File: config.mk
export PLATFORM = ihp-sg13g2
export DESIGN_NAME = arm7tdmi_mem_arbiter
export DESIGN_NICKNAME = d
export VERILOG_FILES = /design/src/rtl/arm7tdmi_pkg.sv /design/src/rtl/arm7tdmi_mem_arbiter.sv
export SDC_FILE = /design/constraint.sdc
export NUM_CORES = 1
export LEC_CHECK = 0
export ABC_AREA = 1
export BUFFER_PORTS_ARGS = -buffer_cell sg13g2_buf_2
export CAP_MARGIN = 20
export CORE_ASPECT_RATIO = 1.75
export CORE_MARGIN = 17
export CORE_UTILIZATION = 39
export DETAILED_ROUTE_END_ITERATION = 12
export PLACE_DENSITY = 0.75
export SLEW_MARGIN = 10
export SYNTH_ARGS = -nofsm -noshare
export SYNTH_HDL_FRONTEND = slang
export SYNTH_SLANG_ARGS = --single-unit
File: constraint.sdc
create_clock -name clk -period 1.2 [get_ports clk]
set_input_delay 0.12 -clock clk [delete_from_list [all_inputs] [get_ports clk]]
set_output_delay 0.12 -clock clk [all_outputs]
set_load 0.05 [all_outputs]
File: src/rtl/arm7tdmi_pkg.sv
// Shared types for the ARM7TDMI core memory-side blocks.
package arm7tdmi_pkg;

  typedef enum logic [1:0] {
    BYTE = 2'd0,
    HALF = 2'd1,
    WORD = 2'd2
  } mem_size_t;

  typedef enum logic [1:0] {
    IDLE   = 2'd0,
    BUSY_I = 2'd1,
    BUSY_D = 2'd2
  } arb_state_t;

  typedef enum logic [1:0] {
    OWN_NONE = 2'd0,
    OWN_I    = 2'd1,
    OWN_D    = 2'd2
  } arb_owner_t;

endpackage

File: src/rtl/arm7tdmi_mem_arbiter.sv
// Fetch/data arbiter for the single core memory bus: data-priority with a
// fetch starvation limit, one transaction at a time, optional wait timeout.
module arm7tdmi_mem_arbiter
  import arm7tdmi_pkg::*;
#(
  parameter int MAX_STREAK = 4,
  parameter int TIMEOUT    = 64,
  parameter int CNT_W      = 8
) (
  input  logic        clk,
  input  logic        rst,
  input  logic        if_re,
  input  logic [31:0] if_addr,
  output logic [31:0] if_rdata,
  output logic        if_ready,
  output logic        if_err,
  input  logic        d_re,
  input  logic        d_we,
  input  logic [31:0] d_addr,
  input  logic [31:0] d_wdata,
  input  logic [1:0]  d_size,
  output logic [31:0] d_rdata,
  output logic        d_ready,
  output logic        d_err,
  output logic [31:0] mem_addr,
  output logic        mem_re,
  output logic        mem_we,
  output logic [31:0] mem_wdata,
  output logic [1:0]  mem_size,
  input  logic [31:0] mem_rdata,
  input  logic        mem_ready,
  output logic        busy
);

  localparam logic [CNT_W-1:0] STREAK_MAX = CNT_W'(MAX_STREAK);
  localparam logic [CNT_W-1:0] TMO_LAST   = (TIMEOUT > 0) ? CNT_W'(TIMEOUT - 1) : '0;

  arb_state_t       state_q, state_d;
  arb_owner_t       grant;
  logic [CNT_W-1:0] streak_q, tcnt_q;
  logic             abandon_q;
  logic             d_req, force_fetch, owner_req, tmo, done, deliver;

  assign d_req       = d_re | d_we;
  assign force_fetch = if_re && (MAX_STREAK != 0) && (streak_q == STREAK_MAX);
  assign busy        = (state_q != IDLE);

  // NOTE: every signal driven here gets a default first, so no path can leave
  // one unassigned and infer a latch; blocking '=' is correct in combinational code.
  always_comb begin
    state_d   = state_q;
    grant     = OWN_NONE;
    owner_req = 1'b0;
    tmo       = 1'b0;
    done      = 1'b0;
    unique case (state_q)
      IDLE: begin
        if (d_req && !force_fetch) begin
          grant   = OWN_D;
          state_d = BUSY_D;
        end else if (if_re) begin
          grant   = OWN_I;
          state_d = BUSY_I;
        end
      end
      BUSY_I, BUSY_D: begin
        owner_req = (state_q == BUSY_I) ? if_re : d_req;
        // A mem_ready coinciding with the last timeout cycle completes normally.
        tmo       = (TIMEOUT != 0) && !mem_ready && (tcnt_q == TMO_LAST);
        done      = mem_ready || tmo;
        if (done) state_d = IDLE;
      end
      default: state_d = IDLE;
    endcase

    // A requester that dropped its request at any point during BUSY has left.
    deliver  = done && !abandon_q && owner_req && !rst;
    if_ready = deliver && (state_q == BUSY_I);
    d_ready  = deliver && (state_q == BUSY_D);
    if_err   = if_ready && tmo;
    d_err    = d_ready && tmo;
    if_rdata = (if_ready && !tmo) ? mem_rdata : 32'h0;
    d_rdata  = (d_ready && !tmo) ? mem_rdata : 32'h0;
  end

  // NOTE: sequential state uses non-blocking '<=' so all registers update
  // together from pre-edge values, independent of statement order.
  always_ff @(posedge clk) begin
    if (rst) state_q <= IDLE;
    else     state_q <= state_d;
  end

  // NOTE: this block holds only control/datapath flops, so every one of them
  // is reset; there is no storage array here that would justify skipping reset.
  always_ff @(posedge clk) begin
    if (rst) begin
      mem_addr  <= '0;
      mem_re    <= 1'b0;
      mem_we    <= 1'b0;
      mem_wdata <= '0;
      mem_size  <= '0;
      streak_q  <= '0;
      tcnt_q    <= '0;
      abandon_q <= 1'b0;
    end else begin
      unique case (grant)
        OWN_D: begin
          mem_addr  <= d_addr;
          mem_wdata <= d_wdata;
          mem_size  <= d_size;
          mem_re    <= d_re;
          mem_we    <= d_we;
          tcnt_q    <= '0;
        end
        OWN_I: begin
          mem_addr  <= if_addr;
          mem_wdata <= '0;
          mem_size  <= 2'(WORD);
          mem_re    <= 1'b1;
          mem_we    <= 1'b0;
          tcnt_q    <= '0;
        end
        default: ;
      endcase

      if (state_q == IDLE) begin
        if (grant == OWN_I || !if_re)
          streak_q <= '0;
        else if (grant == OWN_D && streak_q != STREAK_MAX)
          streak_q <= streak_q + CNT_W'(1);
      end

      if (busy) begin
        if (done) begin
          mem_re    <= 1'b0;
          mem_we    <= 1'b0;
          abandon_q <= 1'b0;
        end else begin
          if (!owner_req) abandon_q <= 1'b1;
          tcnt_q <= tcnt_q + CNT_W'(1);
        end
      end
    end
  end

endmodule

==> results.py, run 1 <==
metrics = {
    "synth": {
        "synth_ff_type": "dfrbpq_1",
        "synth_top_area_share_pct": 46.4,
        "synth.most_common_cell": "nand2_1",
        "synth.area.top_cells": "dfrbpq_1 46%, nor3_2 10%, nand2_1 9.8%, inv_1 4.6%, nor2_1 4.5%",
        "syn_inst": 611,
        "synth_area_leader_cell": "dfrbpq_1",
        "synth_area_um2": 9190,
        "synth_cell_type_count": 27,
        "synth.avg_cell_area_um2": 15.0,
        "synthTopCellsByCount": "124 x nand2_1, 87 x dfrbpq_1, 78 x inv_1, 57 x nor2_1, 57 x nor3_2",
        "synth.yosys.seq_area_share_pct": 46.4,
        "synth-seq-cells": 87,
        "yosysWarnings": 1,
    },
    "clock_network": {
        "clk_path_buf_depth": 2,
        "htreeDepth": 4,
        "clk_pin_slew_ns": 0.03,
        "clkSinkCount": 87,
        "root_buffer": "buf_8",
        "clk_latency_ns": 0.30,
        "cts_tree": "built",
        "numCtsBuffers": 17,
    },
    "cells_and_area": {
        "fillCellCount": 1083,
        "areaGrowthSynthToFinish_pct": 71.9,
        "postLayoutCellArea_um2": 15800,
        "antenna_cells": 0,
        "drive_above_1_share_pct": 43.9,
        "layout.nets": 1229,
        "regArea_um2": 4270,
        "multi_input_area_um2": 4030,
    },
    "power": {
        "p_sw_share_pct": 21.7,
        "clkPwrFrac_pct": 34.6,
        "p_leak_nw": 628,
        "p_seq_share_pct": 48.7,
        "ir_drop_v": 0.0129,
        "internal-power_w": 0.00685,
        "switching_power_w": 0.00189,
        "power_density_nw_per_um2": 553,
        "power_frac_comb_pct": 16.7,
    },
    "setup_path": {
        "crit_type": "register to primary output",
        "start_kind": "register",
        "cp.arrival_ns": 1.51,
        "cp.depth": 11,
        "cp_top_family": "simple AND/OR/NAND/NOR gates",
        "path_common_cell": "nand2_2",
        "reg2reg_depth": 11,
        "max_stage_delay_ns": 0.19,
        "cpMaxStageDelayCell": "dfrbpq_2",
        "critPathRequiredTime_ns": 1.08,
        "endpoint_kind": "primary output",
        "r2r_slack_ns": -0.14,
        "critPathBufInv": 4,
        "crit_chain": "nand2_2, nor3_2, nand4_1, nand2_2, nand2_2, inv_2, nand3_1, buf_8, buf_4, nor3_2, buf_8",
        "cp_max_fo": 6,
    },
    "timing": {
        "max_freq_mhz": 613,
        "setup_viol": 143,
        "finalCritPeriodShare_pct": 136,
        "final_max_slew_viol_count": 0,
        "drv_fanout": 1,
        "final.setup.worst_slack_ns": -0.431,
        "slew_headroom_pct": 91.6,
        "finClkSkew_ns": 0.00692,
        "rsz0062_at_grt": "yes",
        "min_period_ns": 1.63,
        "hold_viol_final": 0,
        "worst_slew_pin_slew_ns": 0.210,
    },
    "die": {
        "io_pins": 273,
        "chipWidth_um": 150,
        "start_util_pct": 39.7,
        "die-area_um2": 35600,
        "fp.coreArea_um2": 23200,
        "fp.dieH_um": 237,
        "tapCellCount": 0,
        "row_count": 53,
    },
    "placement": {
        "postPlaceCellArea_um2": 13000,
        "dp_slack_ns": -0.118,
        "port_buffers": 272,
        "dp_hpwl_um": 20700,
        "gp_congestion": 0.611,
    },
    "drt": {
        "vias": 5697,
        "drt_wl_total_um": 28700,
        "dr.pass1.iters": 4,
        "routedWlPerCell_um": 26.0,
        "drc": 0,
        "drtIter0Drc": 269,
        "via_per_inst": 5.15,
        "drtAntennaViolNets": 0,
    },
    "job": {
        "drv_cap": 0,
    },
    "global_routing": {
        "antenna_found_initial": 0,
        "grt_pass1_vias": 5498,
        "grt_start_max_net_pins": 17,
        "grt_pass1_wl_um": 40400,
        "track_usage_pct": 10.2,
        "overflow": 0,
    },
    "outcome": {
        "violations": "fanout limit, setup timing",
        "status": "finished, violations left",
    },
    "worst_hold_path": {
        "whs_path_depth": 3,
        "hold_class": "input pin to register",
    },
}
-- per-layer routing --
| layer | wire (um) | vias to the layer above | global-route usage (%) |
|---|---|---|---|
| Metal5 | 9 | - | 0 |
| Metal4 | 1030 | 4 | 0.341 |
| Metal3 | 12100 | 141 | 14.8 |
| Metal2 | 15600 | 2635 | 26.9 |
| Metal1 | - | 2917 | - |
-- cell families after synthesis --
| family | after synthesis | synth area share [%] |
|---|---|---|
| AO/OA/AOI/OAI | 87 | 9.26 |
| XOR/XNOR | 7 | 1.11 |
| buffers and inverters | 126 | 12.0 |
| flip-flops | 87 | 46.4 |
| other | 1 | 0.0790 |
| AND/OR/NAND/NOR | 303 | 31.2 |
-- path summary, 6_finish.rpt --
path,start,end
worst max-delay path,tcnt_q[0]$_SDFF_PP0_,if_rdata[28]
worst min-delay path,d_wdata[15],mem_wdata[15]$_SDFFE_PP0P_
worst max register to register,streak_q[5]$_SDFFE_PP0P_,mem_addr[11]$_SDFFE_PP0P_
worst min register to register,mem_addr[2]$_SDFFE_PP0P_,mem_addr[2]$_SDFFE_PP0P_
-- per-stage QoR --
| step | power (W) | utilization [%] | hold slack (ns) | setup TNS [ns] | instances |
|---|---|---|---|---|---|
| 5_1_grt | 0.00902 | 68.2 | 0.00378 | -49.92 | 1106 |
| 3_3_place_gp | 0.00552 | 55.9 | 0.281 | -4.03 | 1047 |
| 4_1_cts | 0.00862 | 65.0 | 0.00171 | -28.32 | 1093 |
| 6_report | 0.00874 | 68.2 | 0.0161 | -31.14 | 1106 |
| 2_1_floorplan | 0.00501 | - | 0.231 | -11.13 | 697 |
| 3_5_place_dp | 0.00554 | 55.9 | 0.284 | -6.73 | 1047 |
-- power by group through the flow --
stage	Sequential (W)	Clock, W	Combinational [W]
finish	0.00426	0.00302	0.00146
global route	0.00427	0.00320	0.00156
CTS	0.00425	0.00306	0.00131
detailed placement	0.00428	0	0.00125
global placement	0.00428	0	0.00124
floorplan	0.00459	0	0.000424
-- what timing repair did --
item,in CTS,in global routing
pin swaps,14,32
endpoints found under the setup margin,125,156
gates resized for setup,161,82
hold buffers,4,2
hold endpoints to repair,4,2
setup buffers,14,16
-- cells in the final DEF (no fill, tap or decap), drive strengths merged --
cell and n:
a21oi 20, a22oi 35, and2 2, buf 436, dfrbpq 87, dlygate4sd3 6
inv 93, nand2 132, nand2b 7, nand3 14, nand3b 2, nand4 2
nor2 60, nor2b 13, nor3 70, o21ai 32, or2 1, tiehi 87
xnor2 4, xor2 3
-- flip-flops by register name, indices dropped and copies added, names as in the netlist --
signal / count
mem_wdata: 32
state_q: 2
mem_we: 1
mem_re: 1
mem_addr: 32
abandon_q: 1
streak_q: 8
tcnt_q: 8
mem_size: 2
-- tightest hold or removal path, stage by stage --
cell     delay, ns
buf_2         0.06
a22oi_1       0.06
nor2_1        0.03
-- area by class of cell --
type | count | share of cell area (%)
flip-flops and latches | 87 | 27.0
multi-input cells | 397 | 25.5
inverters | 84 | 3.35
clock inverters | 9 | 0.310
tie cells | 87 | 4.00
repair buffers | 419 | 34.8
clock buffers | 23 | 5.02
No activity file was read; power rests on OpenSTA's default activity.
==> run 2, diff against run 1 <==
Settings changed: ABC_AREA 1 to not set, CORE_MARGIN 17 to 18, PLACE_DENSITY 0.75 to 0.77.
==> run 2 against run 1 <==
  * The flow still finishes with violations (fanout limit, setup timing)
  * Final cell count shrank 5.9%
  * Critical path depth down 2
  * Final area increased by 2.1%
  * Setup slack better by 0.011 ns
  * Clock-buffer cell count is the same
  * Critical path type unchanged
  * Largest power group unchanged
  * Highest routed layer is now Metal4
==> results.py, run 2 <==
metrics = {
    "cells_and_area": {
        "final_cells": 1041,
        "reg_top3": "mem_addr: 32 flops, mem_wdata: 32 flops",
        "drive_above_1_share_pct": 44.8,
        "final_cell_mix": "226 x buf_2, 104 x buf_8, 87 x tiehi",
        "final_common_cell": "buf_2",
        "layout.nets": 1164,
        "areaGrowthSynthToFinish_pct": 93.1,
        "multi_input_area_um2": 3810,
        "fillCellCount": 767,
        "regArea_um2": 4270,
        "antenna_cells": 0,
    },
    "die": {
        "io_pins": 273,
        "die-area_um2": 33700,
        "chipWidth_um": 147,
        "fp.coreArea_um2": 20800,
        "fp.dieH_um": 230,
        "tapCellCount": 0,
        "start_util_pct": 40.2,
        "row_count": 50,
    },
    "drt": {
        "drt_wl_total_um": 31300,
        "dr.pass1.iters": 4,
        "routedWlPerCell_um": 30.1,
        "drtAntennaViolNets": 0,
        "via_per_inst": 5.39,
        "drtIter0Drc": 401,
        "vias": 5613,
        "drc": 0,
    },
    "placement": {
        "dp_slack_ns": -0.191,
        "port_buffers": 272,
        "placed_cells": 925,
        "gp_congestion": 0.615,
        "dp_hpwl_um": 20500,
    },
    "global_routing": {
        "antenna_found_initial": 0,
        "grt_start_max_net_pins": 17,
        "grt_pass1_wl_um": 42200,
        "grt_pass1_vias": 5315,
        "track_usage_pct": 11.6,
        "overflow": 0,
    },
    "synth": {
        "synth_area_leader_cell": "dfrbpq_1",
        "synth.area.top_cells": "dfrbpq_1 51%, and2_1 13%, a21o_1 5.6%, nand2_1 3.7%, a22oi_1 3.6%",
        "syn_inst": 498,
        "synth.most_common_cell": "and2_1",
        "synth.avg_cell_area_um2": 16.8,
        "synth_cell_type_count": 34,
        "synth_area_um2": 8350,
        "synth.yosys.seq_area_share_pct": 51.0,
        "synth_ff_type": "dfrbpq_1",
        "synth-seq-cells": 87,
        "yosysWarnings": 1,
        "synth_top_area_share_pct": 51.0,
        "synthTopCellsByCount": "116 x and2_1, 87 x dfrbpq_1, 42 x nand2_1, 37 x a21o_1, 32 x nand3_1",
    },
    "timing": {
        "slew_headroom_pct": 92.2,
        "drv_fanout": 1,
        "final.setup.worst_slack_ns": -0.420,
        "setup_tns_ns": -26.08,
        "max_freq_mhz": 617,
        "rsz0062_at_grt": "yes",
        "setup_viol": 94,
        "hold_viol_final": 0,
        "worst_slew_pin_slew_ns": 0.195,
        "min_period_ns": 1.62,
        "final_max_slew_viol_count": 0,
        "finClkSkew_ns": 0.00586,
        "finalCritPeriodShare_pct": 135,
    },
    "setup_path": {
        "max_stage_delay_ns": 0.19,
        "cp_max_fo": 8,
        "crit_chain": "nand2b_2, o21ai_1, nand3b_1, buf_4, nor4_2, buf_2, buf_8, and2_2, buf_8",
        "cp.arrival_ns": 1.50,
        "cpMaxStageDelayCell": "dfrbpq_2",
        "critPathBufInv": 4,
        "crit_type": "register to primary output",
        "start_kind": "register",
        "critPathRequiredTime_ns": 1.08,
        "endpoint_kind": "primary output",
        "path_common_cell": "buf_8",
        "cp_top_family": "simple AND/OR/NAND/NOR gates",
    },
    "clock_network": {
        "clkSinkCount": 87,
        "htreeDepth": 4,
        "clk_latency_ns": 0.29,
        "clk_pin_slew_ns": 0.03,
        "root_buffer": "buf_8",
        "clk_path_buf_depth": 2,
        "cts_tree": "built",
        "numCtsBuffers": 17,
    },
    "power": {
        "ir_drop_v": 0.0141,
        "power_density_nw_per_um2": 551,
        "p_leak_nw": 505,
        "power_w": 0.00889,
    },
    "outcome": {
        "status": "finished, violations left",
        "violations": "fanout limit, setup timing",
    },
    "worst_hold_path": {
        "hold_class": "input pin to register",
    },
    "job": {
        "drv_cap": 0,
    },
}
## run 2: logic make-up (layout without fill, tap and decap cells)
kind of cell    after synthesis  after routing  share of synthesized area (%)
buf+inv                      52            509                           6.43
compound gates               93             93                           12.8
xor+xnor                      7              7                           1.22
mux                           6              6                           1.30
flops                        87             87                           51.0
other cells                   1             87                         0.0869
simple gates                252            252                           27.1
## run 2: through the flow
| step | utilization, % | instance area (um2) | hold WS [ns] |
|---|---|---|---|
| 2_1_floorplan | - | 9140 | 0.217 |
| 6_report | 77.6 | 16100 | 0.0183 |
| 5_1_grt | 77.6 | 16100 | 0.00171 |
| 3_5_place_dp | 59.4 | 12300 | 0.284 |
| 3_3_place_gp | 59.4 | 12300 | 0.283 |
| 4_1_cts | 72.5 | 15100 | 0.000270 |
## run 2: final cells by class
class / count / share of cell area (%)
inverters: 13 / 0.450
repair buffers: 464 / 40.3
clock inverters: 9 / 0.304
clock buffers: 23 / 4.92
flip-flops and latches: 87 / 26.5
tie cells: 87 / 3.92
multi-input cells: 358 / 23.7
## run 2: per-layer routing
layer	GRT usage, %	wire length (um)
Metal5	0	0
Metal4	1.20	1970
Metal3	16.2	12500
Metal2	31.3	16800
## run 2: repair_timing
action | 4_1_cts | 5_1_grt
pin swaps | 7 | 53
endpoints found under the setup margin | 136 | 138
hold buffers | 44 | 12
gates resized for setup | 157 | 79
setup buffers | 7 | 24
endpoints found under the hold margin | 37 | 12
## run 2: worst paths after layout
| path | end | depth (start not counted) | slack [ns] | start |
|---|---|---|---|---|
| setup / recovery | d_rdata[10] | 9 | -0.42 | state_q[0]$_SDFFE_PP0P_ |
| hold / removal | mem_wdata[26]$_SDFFE_PP0P_ | 2 | 0.02 | d_wdata[26] |
| setup reg to reg | mem_addr[24]$_SDFFE_PP0P_ | 8 | -0.15 | streak_q[3]$_SDFFE_PP0P_ |
| hold reg to reg | abandon_q$_SDFFE_PP0P_ | 2 | 0.30 | abandon_q$_SDFFE_PP0P_ |
## run 2: where the power goes
part / internal (W) / switching (W) / total, W
sequential: 0.00419 / 0.0000781 / 0.00427
clock: 0.00207 / 0.000970 / 0.00304
combinational: 0.000733 / 0.000846 / 0.00158
==> run 3, diff against run 2 <==
Settings changed: GPL_TIMING_DRIVEN set to 1, PLACE_DENSITY 0.77 to 0.81.
==> run 3 against run 2 <==
  * The flow still finishes with violations (fanout limit, setup timing)
  * Sequential power hardly changed
  * Final cell count is 1.1% higher
  * Sequential cell count stayed put
  * Combinational power is 11% higher
  * Clock-buffer cell count is 6 lower
==> results.py, run 3 (synthesis results as in run 2) <==
metrics = {
    "timing": {
        "finalCritPeriodShare_pct": 149,
        "rsz0062_at_grt": "yes",
        "finClkSkew_ns": 0.00310,
        "setup_tns_ns": -39.40,
        "drv_fanout": 1,
        "max_freq_mhz": 560,
        "final.setup.worst_slack_ns": -0.585,
        "hold_viol_final": 0,
        "worst_slew_pin_slew_ns": 0.217,
        "setup_viol": 142,
        "final_max_slew_viol_count": 0,
        "slew_headroom_pct": 91.3,
        "min_period_ns": 1.78,
    },
    "global_routing": {
        "overflow": 0,
        "grt_start_max_net_pins": 17,
        "grt_pass1_wl_um": 44000,
        "grt_pass1_vias": 5580,
        "antenna_found_initial": 0,
        "track_usage_pct": 12.1,
    },
    "job": {
        "drv_cap": 0,
    },
    "die": {
        "io_pins": 273,
        "chipWidth_um": 147,
        "fp.dieH_um": 230,
        "start_util_pct": 40.2,
        "fp.coreArea_um2": 20800,
        "row_count": 50,
        "die-area_um2": 33700,
        "tapCellCount": 0,
    },
    "cells_and_area": {
        "fillCellCount": 668,
        "final_cell_mix": "227 x buf_2, 112 x buf_8, 87 x tiehi",
        "multi_input_area_um2": 3840,
        "antenna_cells": 0,
        "final_common_cell": "buf_2",
        "reg_top3": "mem_addr: 32 flops, mem_wdata: 32 flops",
        "regArea_um2": 4270,
        "areaGrowthSynthToFinish_pct": 100,
        "layout.nets": 1181,
        "utilization_pct": 80.4,
        "drive_above_1_share_pct": 46.4,
    },
    "drt": {
        "drtAntennaViolNets": 0,
        "drt_wl_total_um": 33800,
        "via_per_inst": 5.76,
        "metal3_length_um": 12400,
        "routedWlPerCell_um": 32.1,
        "routedLengthmetal2_um": 17900,
        "metal4_length_um": 3540,
        "drc": 0,
        "dr.pass1.iters": 4,
        "vias": 6057,
        "drtIter0Drc": 516,
    },
    "clock_network": {
        "clkSinkCount": 87,
        "clk_pin_slew_ns": 0.03,
        "htreeDepth": 4,
        "numCtsBuffers": 17,
        "root_buffer": "buf_8",
        "clk_path_buf_depth": 2,
        "cts_tree": "built",
        "clk_latency_ns": 0.29,
    },
    "setup_path": {
        "worstSetupStartpoint": "state_q[0]$_SDFFE_PP0P_",
        "cp.arrival_ns": 1.66,
        "reg2reg_depth": 12,
        "crit_type": "register to primary output",
        "cp_max_fo": 5,
        "r2r_start": "state_q[0]$_SDFFE_PP0P_",
        "critPathRequiredTime_ns": 1.08,
        "endpoint_kind": "primary output",
        "start_kind": "register",
    },
    "placement": {
        "port_buffers": 272,
        "gp_congestion": 0.608,
        "dp_hpwl_um": 20800,
    },
    "power": {
        "power_density_nw_per_um2": 537,
        "p_leak_nw": 500,
        "power_w": 0.00898,
        "ir_drop_v": 0.00668,
    },
    "worst_hold_path": {
        "hold_start": "if_addr[24]",
        "hold_class": "input pin to register",
        "whs_path_depth": 3,
    },
    "outcome": {
        "violations": "fanout limit, setup timing",
        "status": "finished, violations left",
    },
}
run 3: area by class of cell:
type / instances / area share [%]
Inverter: 13 / 0.499
Clock inverter: 9 / 0.293
Multi-Input combinational cell: 358 / 23.0
Tie cell: 87 / 3.78
Timing Repair Buffer: 481 / 42.4
Clock buffer: 17 / 4.48
Sequential cell: 87 / 25.6
run 3: repair_timing:
| item | 4_1_cts | 5_1_grt |
|---|---|---|
| resized for setup | 210 | 88 |
| setup endpoints to repair | 143 | 151 |
| endpoints found under the hold margin | 40 | 7 |
| setup buffers | 28 | 29 |
| pin swaps | 81 | 68 |
| hold buffers | 44 | 8 |
run 3: worst max-delay path, cell delays in order, from the launching register on:
cell      delay [ns]
dfrbpq_2        0.20
nand2b_2        0.12
o21ai_1         0.10
nand3b_1        0.13
buf_1           0.13
nor4_2          0.18
buf_4           0.19
buf_8           0.08
and2_2          0.12
buf_8           0.10
run 3: metal layers:
metal / vias to the layer above / GRT usage (%) / part of all wire [%]
Metal5: - / 0 / 0
Metal2: 2828 / 33.6 / 53
Metal3: 442 / 15.4 / 37
Metal4: 2 / 2.10 / 10
Metal1: 2785 / - / -
run 3: path summary, 6_finish.rpt:
check	endpoint	slack, ns
max	d_rdata[17]	-0.58
min	mem_addr[24]$_SDFFE_PP0P_	0.02
max reg2reg	mem_wdata[28]$_SDFFE_PP0P_	-0.16
min reg2reg	mem_we$_SDFF_PP0_	0.31
run 3: power breakdown:
group	switching, W	internal [W]	total (W)
Clock	0.000932	0.00202	0.00295
Combinational	0.000901	0.000864	0.00176
Sequential	0.0000822	0.00419	0.00427
Total	0.00192	0.00707	0.00898
run 3: stage by stage:
| stage | hold WS [ns] | instance area (um2) | instances | setup slack (ns) |
|---|---|---|---|---|
| floorplan | 0.217 | 9140 | 584 | -0.251 |
| global placement | 0.283 | 12300 | 927 | -0.215 |
| detailed placement | 0.285 | 12300 | 929 | -0.539 |
| CTS | 0.00000253 | 15700 | 1023 | -0.422 |
| global route | -0.00196 | 16700 | 1052 | -0.684 |
| finish | 0.0180 | 16700 | 1052 | -0.585 |
